===== src/rtl/run_sequencer_pkg.sv =====
// run_sequencer_pkg: shared state encoding, program base addresses and halt opcode
package run_sequencer_pkg;

    typedef enum logic [1:0] {S_IDLE, S_ARM, S_RUN, S_DONE} seq_state_t;

    // Instruction ROM start address of each stored program
    localparam logic [9:0] PROG_BASE [4] = '{10'h000, 10'h080, 10'h100, 10'h180};

    localparam logic [8:0] HALT_INST = 9'h1FF;

endpackage


===== src/rtl/run_cycle_counter.sv =====
// run_cycle_counter: 16-bit execution cycle counter with sync clear and enable
//   clk, rst : clock, sync active-high reset
//   clr      : zero the count (wins over en)
//   en       : count this cycle
//   count    : current count
module run_cycle_counter (
    input  logic        clk,
    input  logic        rst,
    input  logic        clr,
    input  logic        en,
    output logic [15:0] count
);

    always_ff @(posedge clk)
        if (rst || clr) count <= '0;
        else if (en)    count <= count + 16'd1;

endmodule


===== src/rtl/run_sequencer.sv =====
// run_sequencer: Start/Ack handshake to PC load/run control over a rotating program set
//   Clk, Reset   : clock, sync active-high reset
//   Start        : high arms a program, falling edge starts it
//   HaltInst     : current instruction is the halt opcode
//   PcLoad       : PC loads PcBase
//   PcBase       : start address of the selected program
//   Going        : PC may advance, fetched instruction valid
//   ProgIdx      : program armed/running (LUT-set select)
//   Ack, Timeout : run finished; finished on the cycle limit instead of a halt
//   CycleCount   : RUN cycles of the current or last run
module run_sequencer
    import run_sequencer_pkg::*;
#(
    parameter int          NUM_PROGS  = 3,
    parameter logic [15:0] MAX_CYCLES = 16'hFFFF
) (
    input  logic        Clk,
    input  logic        Reset,
    input  logic        Start,
    input  logic        HaltInst,
    output logic        PcLoad,
    output logic [9:0]  PcBase,
    output logic        Going,
    output logic [1:0]  ProgIdx,
    output logic        Ack,
    output logic        Timeout,
    output logic [15:0] CycleCount
);

    seq_state_t state, state_next;
    logic [1:0] next_prog;
    logic       at_limit, arm_entry, finish;

    // Start has top priority in every state, so a RUN abort and a re-arm from DONE share one path
    always_comb begin
        at_limit   = CycleCount == MAX_CYCLES - 16'd1;
        state_next = Start ? S_ARM :
                     state == S_ARM ? S_RUN :
                     (state == S_RUN && (HaltInst || at_limit)) ? S_DONE : state;
        arm_entry  = state_next == S_ARM && state != S_ARM;
        finish     = state == S_RUN && state_next == S_DONE;
    end

    always_ff @(posedge Clk)
        if (Reset) state <= S_IDLE;
        else       state <= state_next;

    always_ff @(posedge Clk)
        if (Reset) begin
            ProgIdx   <= '0;
            next_prog <= '0;
            Ack       <= 1'b0;
            Timeout   <= 1'b0;
        end else if (arm_entry) begin
            ProgIdx   <= next_prog;
            next_prog <= next_prog == 2'(NUM_PROGS - 1) ? 2'd0 : next_prog + 2'd1;
            Ack       <= 1'b0;
            Timeout   <= 1'b0;
        end else if (finish) begin
            Ack       <= 1'b1;
            Timeout   <= !HaltInst; // a halt on the limit cycle counts as a clean finish
        end

    // The halt/limit cycle itself is counted; an abort clears instead of counting
    run_cycle_counter u_counter (
        .clk   (Clk),
        .rst   (Reset),
        .clr   (arm_entry),
        .en    (state == S_RUN),
        .count (CycleCount)
    );

    assign Going  = state == S_RUN;
    assign PcLoad = state == S_ARM;
    assign PcBase = PROG_BASE[ProgIdx];

endmodule


===== config.mk =====
export PLATFORM = ihp-sg13g2
export DESIGN_NAME = run_sequencer
export DESIGN_NICKNAME = d
export VERILOG_FILES = /design/src/rtl/run_sequencer_pkg.sv /design/src/rtl/run_cycle_counter.sv /design/src/rtl/run_sequencer.sv
export SDC_FILE = /design/constraint.sdc
export NUM_CORES = 1
export LEC_CHECK = 0
export BUFFER_PORTS_ARGS = -buffer_cell sg13g2_buf_2
export CORE_MARGIN = 24
export CORE_UTILIZATION = 35
export CTS_CLUSTER_SIZE = 8
export DETAILED_ROUTE_END_ITERATION = 10
export PLACE_DENSITY = 0.55
export SETUP_SLACK_MARGIN = 0.2
export SLEW_MARGIN = 20
export SYNTH_ARGS = -nofsm -noshare
export SYNTH_HDL_FRONTEND = slang
export SYNTH_HIERARCHICAL = 1
export SYNTH_SLANG_ARGS = --single-unit

===== constraint.sdc =====
create_clock -name Clk -period 2.7 [get_ports Clk]
set_input_delay 0.54 -clock Clk [delete_from_list [all_inputs] [get_ports Clk]]
set_output_delay 0.54 -clock Clk [all_outputs]
set_load 0.01 [all_outputs]

Yosys cells after proc, flatten, opt, wreduce, memory -nomap -nowiden
Index checks and enable logic that the tools add are counted.
{"block": "totals", "ff_bits": 24, "latch_bits": 0, "ramBits": 0, "mem_bits_ro": 0, "input_bits": 4, "output_inout_bits": 32, "wordCells": 31, "mem_count": 0}
{"block": "classes", "addsub": 2, "multipliers": 0, "div_mod_pow": 0, "magnitude_cmp": 1, "n_eq_ne": 7, "shifts": 0, "muxes": 7, "bitwise_logic": 1, "reduce_logical": 7}
{"op": "binary-select mux 10 bit (select 2 bit)", "n": 1}
{"op": "two-way mux 10 bit", "n": 2}
{"op": "adder 16 x 1 -> 16 bit, second input constant", "n": 1}
{"op": "== test 16 bit, second input constant", "n": 1}
{"op": "two-way mux 2 bit", "n": 4}
{"op": "== test 2 bit, second input constant", "n": 3}
{"op": "== test 2 x 1 -> 1 bit, second input constant", "n": 2}
{"op": ">= comparator 3 bit, second input constant", "n": 1}
{"op": "logical AND 1 bit", "n": 3}
{"op": "inverter 2 -> 3 bit", "n": 1}
{"op": "adder 2 x 1 -> 2 bit, second input constant", "n": 1}
{"op": "logical OR 1 bit", "n": 2}
{"op": "inequality test 2 x 1 -> 1 bit, second input constant", "n": 1}
{"op": "OR reduction 2 bit", "n": 1}
{"op": "zero test 1 bit", "n": 1}

Logic depth before layout (Yosys ltp)
Gate-level depths: netlist of run 1.
{"block": "depth", "ltp_word": 9, "ltp_mapped": 8, "ltp_nobuf": 6}

Cells and area by module
The synthesis of run 1 kept the hierarchy.
{"module": "run_cycle_counter", "instances": 1, "cells_each": 90, "area_each_um2": 1578.5, "seq_area_each_um2": 783.8}
{"module": "run_sequencer", "instances": 1, "cells_each": 61, "area_each_um2": 851.0, "seq_area_each_um2": 391.9}

Worst setup path before layout of run 1
Ideal clock, no wire load.
{"block": "synth_path", "path_kind": "input to register", "start": "input Start", "end": "register u_counter.count[13]", "setup_ps": 122, "arrival_time_ps": 1121, "required_ps": 2578, "setup_slack_ps": 1458, "stages": 7, "path_buffers": 2, "cell_sequence": "nand2_2 inv_1 or2_1 buf_2 buf_4 nor2_1 mux2_1"}
{"block": "synth_via", "elab_chain_cells": 4}
{"element": "start, declared", "line": "run_sequencer.sv:19", "text": "input logic Start,"}
{"element": "two-way mux 2 bit", "line": "run_sequencer.sv:37", "text": "state_next = Start ? S_ARM :"}
{"element": "== test 2 x 1 -> 1 bit", "line": "run_sequencer.sv:40", "text": "arm_entry = state_next == S_ARM && state != S_ARM;"}
{"element": "logical AND 1 bit", "line": "run_sequencer.sv:40"}
{"element": "net arm_entry", "line": "run_sequencer.sv:32", "text": "logic at_limit, arm_entry, finish;"}
{"element": "logical OR 1 bit", "line": "run_cycle_counter.sv:15", "text": "if (rst || clr) count <= '0;"}
{"element": "end signal, assigned", "line": "run_cycle_counter.sv:16", "text": "else if (en) count <= count + 16'd1;"}
{"element": "end, declared", "line": "run_cycle_counter.sv:11", "text": "output logic [15:0] count"}
The timed path passes the listed nets, and every way through them passes these cells.
A chain may end at the register's enable or synchronous reset.

Worst setup path in the final report of run 1
{"block": "layout_path", "start": "register state[1]", "end": "register u_counter.count[15]"}
{"block": "layout_via", "elab_chain_cells": 8, "elab_cells_between_ends": 10, "classes_between": "4 x eq/ne; 3 x mux; 3 x reduce/logical"}
{"element": "start, declared", "line": "run_sequencer.sv:30", "text": "seq_state_t state, state_next;"}
{"element": "start signal, assigned", "line": "run_sequencer.sv:46", "text": "else state <= state_next;"}
{"element": "== test 2 bit", "line": "run_sequencer.sv:39, run_sequencer.sv:69"}
{"element": "logical AND 1 bit", "line": "run_sequencer.sv:39", "text": "(state == S_RUN && (HaltInst || at_limit)) ? S_DONE : state;"}
{"element": "two-way mux 2 bit", "line": "run_sequencer.sv:39"}
{"element": "two-way mux 2 bit", "line": "run_sequencer.sv:38", "text": "state == S_ARM ? S_RUN :"}
{"element": "two-way mux 2 bit", "line": "run_sequencer.sv:37"}
{"element": "== test 2 x 1 -> 1 bit", "line": "run_sequencer.sv:40"}
{"element": "logical AND 1 bit", "line": "run_sequencer.sv:40"}
{"element": "logical OR 1 bit", "line": "run_cycle_counter.sv:15"}
Parallel ways exist; a longest one is shown, timed or not.

==> flow_summary.yaml, run 1 <==
run_status:
  status: "complete, no violations"
drt:
  first_iter_violations: 44
  routedWlPerCell_um: 23.14
  highest-signal-layer: "Metal4"
  vias: 1094
  dr_wl_metal3_mm: 2.164
  viasPerCell: 5.389
  dr.pass1.iters: 4
  wl_metal2_mm: 2.506
  ant_nets: 0
  routed_wl_mm: 4.697
  dr_wl_metal4_um: 27
  drcViolationCount: 0
pwr:
  clkPwrFrac_pct: 21.8
  seq_power_share_pct: 73.4
  p_int_uw: 563.4
  leakagePower_nw: 240.1
  p_sw_share_pct: 15.30
  powerDensity_mw_per_mm2: 232.7
  p_comb_share_pct: 4.8
  ir_worst_vdd_mv: 1.488
  power_uw: 665.5
  switching_power_uw: 101.9
sta:
  finalCritPeriodShare_pct: 54.28
  tns_ns: 0
  clock_skew_ns: 0.006825
  fmax_ghz: 0.6824
  relSlewSlack_pct: 87.44
  maxSlewViolCount: 0
  drv_fanout: 0
  fin_crit_ns: 1.465
  worstMarginPinSlew_ns: 0.3149
  hold_viol: 0
  rsz0062_at_grt: "no"
  finalSetupViolations: 0
synth:
  syn_area_sq_mm: 0.002429
  synth.top_cell.area_share_pct: 48.39
  yosys.area_share.simple_pct: 27.48
  synth.area.top_cells: "dfrbpq_1 (48%), mux2_1 (6.0%), nor2_1 (4.5%), a21oi_1 (4.1%), nand4_1 (4.0%)"
  synth_warnings: 4
  synth_comb_area_leader: "simple AND/OR/NAND/NOR gates"
  synth_ff_type: "dfrbpq_1"
  ys_seq_elements: 24
  synthDistinctLibCells: 31
  synthMuxAreaShare_pct: 5.975
  synth_xor_area_share_pct: 2.390
  seq_area_frac_synth_pct: 48.39
  yosysTopAreaCell: "dfrbpq_1"
  synth_compound_area_share_pct: 7.543
  synthCells: 151
  synth_area_per_cell_sq_um: 16.09
clock_tree:
  post-cts-setup-buffers: 0
  clk_latency_ns: 0.19
  cts_tree: "built"
  root_buffer: "buf_4"
  cts.sinks: 24
  clk_path_buf_depth: 2
  cts_buffers: 5
  clkTransAtPathRegs_ns: 0.04
  cts.htree.levels: 2
  hold_buffers: 0
  post_cts_resized: 0
critical_path:
  critPathMaxFanout: 7
  worstPathArrival_ns: 1.54
  required_ns: 2.78
  cp_slowest_cell: "nor4_1"
  r2r_start: "state[1]"
  worstPathCellList: "nor2b_2 > nand4_1 > buf_1 > nor4_1 > mux2_1"
  crit_path_end_kind: "register"
  crit_start: "state[1]"
  reg2reg_depth: 5
  ff2ff_setup_slack_ns: 1.23
  worstSetupStartpointType: "register"
  crit_buf_inv: 1
  max_stage_delay_ns: 0.28
  worstSetupPathType: "reg2reg"
  regToRegEndpoint: "u_counter/count[15]"
  crit_family: "simple AND/OR/NAND/NOR gates"
grt:
  grt_pass1_wl_mm: 7.344
  grt_usage_pct: 3.854
  gr-total-overflow: 0
  antenna_found_initial: 0
  first_global_vias: 1140
  grt_max_degree: 9
die:
  core_sq_mm: 0.006592
  num_io_pins: 36
  dieWidth_um: 131.3
  die_h_um: 131.3
  start_util_pct: 36.86
  n_tap_cell: 0
  die-area_sq_mm: 0.01724
  row_count: 21
cells_and_area:
  final_core_util_pct: 43.38
  final_common_cell: "buf_2"
  nets: 209
  area_delta_synth_final_pct: 17.70
  n_antenna_cell: 0
  drive_gt1_share_pct: 18.72
  layout_common_cells: "buf_2 (27), dfrbpq_1 (24), tiehi (24)"
hold_path:
  hold_class: "reg2reg"
  whs_path_depth: 2
  hold_end: "ProgIdx[0]"
  hp-start: "ProgIdx[0]"
placed_design:
  hpwl_mm: 3.778
  portBuffers: 27
  gp_congestion: 0.5518
flow_run:
  maxCapViolations: 0
-- metrics by stage --
stage	instances	worst slack (ns)	hold WS (ns)	area [sq um]
2_1_floorplan	180	1.458	0.2830	2640
3_3_place_gp	198	1.295	0.3111	2787
3_5_place_dp	198	1.245	0.3080	2787
4_1_cts	203	1.260	0.3218	2859
5_1_grt	203	1.128	0.3428	2859
6_report	203	1.235	0.3161	2859
-- worst min-delay path, stage by stage, from the launching register on --
cell      delay, ns
dfrbpq_1       0.19
nand2_1        0.04
a21oi_1        0.05
-- final cells by class --
class	instances	area, sq um
Multi-Input combinational cell	102	1054
Inverter	8	43.55
Clock buffer	5	72.58
Fill cell	425	3732
Tie cell	32	232.2
Timing Repair Buffer	32	281.2
Sequential cell	24	1176
-- per-layer routing --
layer | global-route usage [%] | vias up
Metal4 | 0 | 0
Metal2 | 9.353 | 483
Metal3 | 6.389 | 6
Metal1 | - | 605
Metal5 | 0 | -
-- power by group through the flow --
stage	Sequential [mW]	Clock (mW)	Combinational, mW
finish	0.488	0.145	0.0320
global route	0.488	0.167	0.0369
CTS	0.488	0.150	0.0315
detailed placement	0.495	0	0.0313
global placement	0.494	0	0.0304
floorplan	0.494	0	0.0241
-- Yosys cell counts (2+ instances only) --
cell type and count:
buf_1 10, inv_1 8, nand2_1 11, nor4_1 5, a21oi_1 11, nor2_1 15, or2_1 2, and2_1 8
or3_1 3, xnor2_1 2, o21ai_1 6, nand3_1 4, nand4_1 9, mux2_1 8, buf_4 2, tiehi 2
dfrbpq_1 24, or3_2 2, a221oi_1 2, nand2b_1 2, xor2_1 2, nor3_1 4
-- state kept, by name, summed over array words and instances (netlist names) --
register         flops
Ack                  1
ProgIdx              2
Timeout              1
next_prog            2
state                2
u_counter/count     16
-- cell families after synthesis --
family,after synthesis
and+or+nand+nor,71
DFF,24
buffers and inverters,22
AOI/OAI and AO/OA,19
muxes,8
xor gates and xnor gates,4
other,3
-- how the worst max path moves through the flow --
stage	cells after the start	slack, ns	end
3_3_place_gp	7	1.30	u_counter/count[13]
5_1_grt	5	1.13	u_counter/count[15]
2_1_floorplan	7	1.46	u_counter/count[13]
6_report	5	1.23	u_counter/count[15]
4_1_cts	5	1.26	u_counter/count[15]
3_5_place_dp	6	1.24	u_counter/count[13]
(Power assumes the default switching activity.)
==> run 2, diff against run 1 <==
ABC_AREA = 1   (was not set)
PLACE_DENSITY = 0.56   (was 0.55)
clock period = 1.4 ns   (was 2.7 ns; I/O delays follow)
==> run 2 against run 1 <==
Synthesized area decreased by 6.7%. Critical path depth is 7 higher. Sequential share of layout area decreased by 1.9 points. Non-clock buffer count grew 24. Combinational power is 110% higher. Wire length decreased by 8.8%. Synthesized cell count is 5.3% higher. First-iteration DRC count increased by 27%. Maximum frequency is 4.9% higher.
==> flow_summary.yaml, run 2 <==
pwr:
  ir_worst_vdd_mv: 7.323
  clkPwrFrac_pct: 23.5
  powerDensity_mw_per_mm2: 438.7
  switching_power_uw: 202.5
  p_sw_share_pct: 15.35
  leakagePower_nw: 198.9
  p_comb_share_pct: 5.2
  seq_power_share_pct: 71.4
  p_int_mw: 1.117
drt:
  viasPerCell: 4.581
  routed_wl_mm: 4.282
  ant_nets: 0
  drcViolationCount: 0
  dr.pass1.iters: 4
  routedWlPerCell_um: 17.77
  first_iter_violations: 56
  vias: 1104
hold_path:
  hp-start: "Start"
  hold_end: "state[1]"
  hold_class: "in2reg"
  whs_path_depth: 2
clock_tree:
  cts_tree: "built"
  cts_buffers: 5
  clk_path_buf_depth: 2
  root_buffer: "buf_4"
  clkTransAtPathRegs_ns: 0.05
  cts.htree.levels: 2
  clk_latency_ns: 0.19
  cts.sinks: 24
critical_path:
  worstSetupPathType: "reg2reg"
  worstSetupStartpointType: "register"
  required_ns: 1.46
  worstPathArrival_ns: 1.46
  crit_path_end_kind: "register"
  r2r_start: "state[1]"
  ff2ff_setup_slack_ns: 0.003
  critPathMaxFanout: 3
  regToRegEndpoint: "u_counter/count[13]"
  reg2reg_depth: 12
cells_and_area:
  largest_register_ffs: 16
  nets: 244
  drive_gt1_share_pct: 28.22
  final_common_cell: "buf_1"
  n_antenna_cell: 0
  regMostFlops: "u_counter/count"
  area_delta_synth_final_pct: 32.75
  final_core_util_pct: 49.64
  layout_common_cells: "buf_1 (29), buf_2 (28), tiehi (24)"
grt:
  grt_usage_pct: 3.581
  grt_pass1_wl_mm: 6.307
  grt_max_degree: 9
  gr-total-overflow: 0
  first_global_vias: 1023
  antenna_found_initial: 0
synth:
  synth.top_cell.area_share_pct: 51.88
  synth_ff_type: "dfrbpq_1"
  synthDistinctLibCells: 20
  seq_area_frac_synth_pct: 51.88
  synth_warnings: 4
  synth.area.top_cells: "dfrbpq_1 (52%), nor2_1 (7.7%), inv_1 (6.0%), nor3_1 (6.0%), nand2_1 (5.1%)"
  synthCells: 159
  syn_area_sq_mm: 0.002266
  synthTopCellsByCount: "inv_1 (25), dfrbpq_1 (24), nor2_1 (24)"
  ys_seq_elements: 24
  yosysTopAreaCell: "dfrbpq_1"
  synth.most_common_cell: "inv_1"
  synth_area_per_cell_sq_um: 14.25
die:
  dieWidth_um: 128.5
  row_count: 20
  start_util_pct: 37.40
  die-area_sq_mm: 0.01650
  n_tap_cell: 0
  core_sq_mm: 0.006060
  die_h_um: 128.5
  num_io_pins: 36
sta:
  worstMarginPinSlew_ns: 0.1789
  clock_skew_ns: 0.003934
  drv_fanout: 0
  relSlewSlack_pct: 92.87
  fmax_ghz: 0.7156
  maxSlewViolCount: 0
  tns_ns: 0
  hold_viol: 0
  fin_crit_ns: 1.397
  finalCritPeriodShare_pct: 99.82
  finalSetupViolations: 0
  rsz0062_at_grt: "yes"
placed_design:
  hpwl_mm: 3.240
  gp_congestion: 0.5465
  portBuffers: 27
run_status:
  status: "complete, no violations"
flow_run:
  maxCapViolations: 0
[run 2: cell types whose count changed after synthesis, sizes merged, moves of 3 or more]
cell	previous run	this run
nor4	5	0
or3	5	0
inv	8	28
nand2	12	25
nor2	15	29
or2	3	0
buf	14	11
mux2	8	0
and2	8	1
a21oi	11	7
nor3	5	18
nand4	9	2
[run 2: logic make-up (layout without fill, tap and decap cells)]
logic type | Yosys count | after routing | synth area share, %
buffers and inverters | 39 | 92 | 10.49
and+or+nand+nor | 82 | 82 | 32.27
AOI/OAI and AO/OA | 11 | 11 | 4.404
other | 3 | 32 | 0.9608
DFF | 24 | 24 | 51.88
[run 2: worst max-delay path by stage]
| stage | startpoint | end | slack, ns |
|---|---|---|---|
| after floorplan | state[1] | u_counter/count[15] | -0.06 |
| after global placement | state[1] | u_counter/count[15] | 0.07 |
| after detailed placement | state[1] | u_counter/count[15] | 0.006 |
| after CTS | state[1] | u_counter/count[15] | 0.07 |
| after global routing | state[1] | u_counter/count[13] | -0.12 |
| final | state[1] | u_counter/count[13] | 0.003 |
[run 2: timing repair]
item | CTS | global route
hold buffers | 0 | 0
pin swaps | 6 | 4
resized for setup | 2 | 9
gates cloned | 0 | 0
setup buffers | 15 | 6
endpoints found under the hold margin | 0 | 0
setup endpoints to repair | 6 | 8
[run 2: worst max-delay path, stage by stage, from the launching register on]
cell and delay [ns]:
dfrbpq_2 0.20, inv_2 0.03, nor2_2 0.06, inv_2 0.04, nor3_2 0.08, nand4_1 0.15
nor3_2 0.11, nand3_1 0.14, buf_2 0.12, nor2_2 0.07, and2_1 0.12, nor2_1 0.05
nor3_1 0.09
[run 2: final cells by class]
| class | count | area [sq um] |
|---|---|---|
| Sequential cell | 24 | 1179 |
| Tie cell | 32 | 232.2 |
| Multi-Input combinational cell | 93 | 856.4 |
| Timing Repair Buffer | 56 | 480.8 |
| Inverter | 28 | 165.1 |
| Fill cell | 385 | 3052 |
| Clock buffer | 8 | 94.35 |
[run 2: power groups by stage]
stage / logic [mW] / registers (mW) / clock network (mW)
3_3_place_gp: 0.0576 / 0.954 / 0
3_5_place_dp: 0.0584 / 0.955 / 0
4_1_cts: 0.0623 / 0.941 / 0.326
5_1_grt: 0.0776 / 0.940 / 0.356
6_report: 0.0685 / 0.942 / 0.310
2_1_floorplan: 0.0405 / 0.956 / 0
[run 2: metrics by stage]
stage	worst slack (ns)	hold slack (ns)	total power [mW]	instance area, sq um	instances
after floorplan	-0.05664	0.2642	0.9961	2484	188
final	0.002540	0.2262	1.320	3008	241
after detailed placement	0.005515	0.2800	1.013	2714	212
after CTS	0.06562	0.2200	1.329	2921	235
after global placement	0.07103	0.2767	1.012	2714	212
after global routing	-0.1166	0.2172	1.373	3008	241
[run 2: layer usage]
layer	GRT usage, %	wire [um]	part of all wire, %
Metal2	8.997	2487	58
Metal3	5.706	1763	41
Metal4	0	31	0.72
Metal5	0	0	0
==> run 3, diff against run 2 <==
ABC_CLOCK_PERIOD_IN_PS = 1400   (was not set)
CORE_ASPECT_RATIO = 0.8   (was not set)
==> run 3 against run 2 <==
Clock power about the same. Sequential power hardly changed. Core utilization is 0.12 points higher. Non-clock buffer count is 1 higher. Die area increased by 0.29%. Clock skew grew 0.00076 ns. Worst hold slack better by 0.0035 ns. Maximum frequency increased by 2.7%. Critical endpoint is now u_counter/count[12]. Highest routed layer unchanged.
==> flow_summary.yaml, run 3 (synthesis results as in run 2) <==
clock_tree:
  clk_path_buf_depth: 2
  cts_tree: "built"
  cts.htree.levels: 2
  root_buffer: "buf_4"
  clkTransAtPathRegs_ns: 0.05
  cts_buffers: 5
  cts.sinks: 24
  clk_latency_ns: 0.19
pwr:
  power_mw: 1.320
  powerDensity_mw_per_mm2: 434.2
  leakagePower_nw: 203.2
  ir_worst_vdd_mv: 2.949
critical_path:
  crit_start: "state[1]"
  crit_path_end_kind: "register"
  reg2reg_depth: 13
  worstSetupStartpointType: "register"
  regToRegEndpoint: "u_counter/count[12]"
  ff2ff_setup_slack_ns: 0.04
  r2r_start: "state[1]"
  worstPathArrival_ns: 1.43
  worstSetupPathType: "reg2reg"
  critPathMaxFanout: 2
  required_ns: 1.47
  crit_end: "u_counter/count[12]"
grt:
  gr-total-overflow: 0
  grt_pass1_wl_mm: 6.768
  first_global_vias: 1104
  grt_usage_pct: 3.762
  antenna_found_initial: 0
  grt_max_degree: 9
sta:
  finalCritPeriodShare_pct: 97.16
  fin_crit_ns: 1.360
  drv_fanout: 0
  rsz0062_at_grt: "yes"
  relSlewSlack_pct: 92.75
  worstMarginPinSlew_ns: 0.1818
  maxSlewViolCount: 0
  clock_skew_ns: 0.004693
  fmax_ghz: 0.7351
  hold_viol: 0
  finalSetupViolations: 0
  hold_slack_ns: 0.2297
placed_design:
  hpwl_mm: 3.363
  gp_congestion: 0.4884
  portBuffers: 27
  placed_cell_area_sq_mm: 0.002722
cells_and_area:
  final_common_cell: "buf_2"
  area_delta_synth_final_pct: 34.11
  layout_common_cells: "buf_2 (34), buf_1 (25), tiehi (24)"
  n_antenna_cell: 0
  stdcell_area_sq_mm: 0.003039
  largest_register_ffs: 16
  nets: 245
  regMostFlops: "u_counter/count"
  drive_gt1_share_pct: 31.82
run_status:
  status: "complete, no violations"
die:
  row_count: 18
  n_tap_cell: 0
  core_sq_mm: 0.006107
  die-area_sq_mm: 0.01655
  dieWidth_um: 138.0
  num_io_pins: 36
  start_util_pct: 37.11
  die_h_um: 120.0
drt:
  first_iter_violations: 59
  routed_wl_mm: 4.328
  drcViolationCount: 0
  ant_nets: 0
  viasPerCell: 4.492
  dr.pass1.iters: 4
  vias: 1087
  routedWlPerCell_um: 17.88
hold_path:
  hold_class: "in2reg"
  whs_path_depth: 2
flow_run:
  maxCapViolations: 0
-- run 3: how the worst min path moves through the flow --
stage,start,to,slack (ns)
2_1_floorplan,next_prog[0],next_prog[0],0.26
5_1_grt,Start,state[1],0.23
3_5_place_dp,next_prog[0],next_prog[0],0.28
4_1_cts,Start,state[1],0.22
6_report,Start,state[1],0.23
3_3_place_gp,next_prog[0],next_prog[0],0.27
-- run 3: layout make-up --
cell class	instances	area [sq um]
Tie cell	32	232.2
Multi-Input combinational cell	93	870.9
Inverter	28	170.6
Clock buffer	8	94.35
Sequential cell	24	1179
Fill cell	369	3068
Timing Repair Buffer	57	491.7
-- run 3: what timing repair did --
action | 4_1_cts | 5_1_grt
hold buffers | 0 | 0
pin swaps | 6 | 7
setup buffers | 14 | 6
endpoints found under the setup margin | 6 | 10
resized for setup | 3 | 18
-- run 3: where the power goes --
group | switching [mW] | internal, mW
logic | 0.0439 | 0.0210
clock network | 0.156 | 0.156
registers | 0.00452 | 0.938
-- run 3: routing by layer --
layer,global-route usage (%),up-vias,routed length [um]
Metal3,6.054,4,1932
Metal5,0,-,0
Metal1,-,631,-
Metal2,9.444,452,2383
Metal4,0,0,12
-- run 3: worst max-delay path, cell delays in order, from the launching register on --
cell      delay, ns
dfrbpq_2       0.20
inv_4          0.03
nor2_2         0.06
inv_2          0.04
nor3_2         0.10
nand4_1        0.10
buf_2          0.11
nor3_2         0.08
nand3_1        0.13
buf_2          0.11
nor2_2         0.05
buf_2          0.08
o21ai_1        0.05
nor2_1         0.07
-- run 3: through the flow --
step | setup TNS, ns | std cells | utilization, % | setup WS (ns)
detailed placement | 0 | 214 | 44.56 | 0.03876
CTS | 0 | 236 | 47.86 | 0.05325
floorplan | -0.09902 | 188 | - | -0.05664
global route | -0.2935 | 242 | 49.76 | -0.08760
finish | 0 | 242 | 49.76 | 0.03972
global placement | 0 | 214 | 44.56 | 0.09014
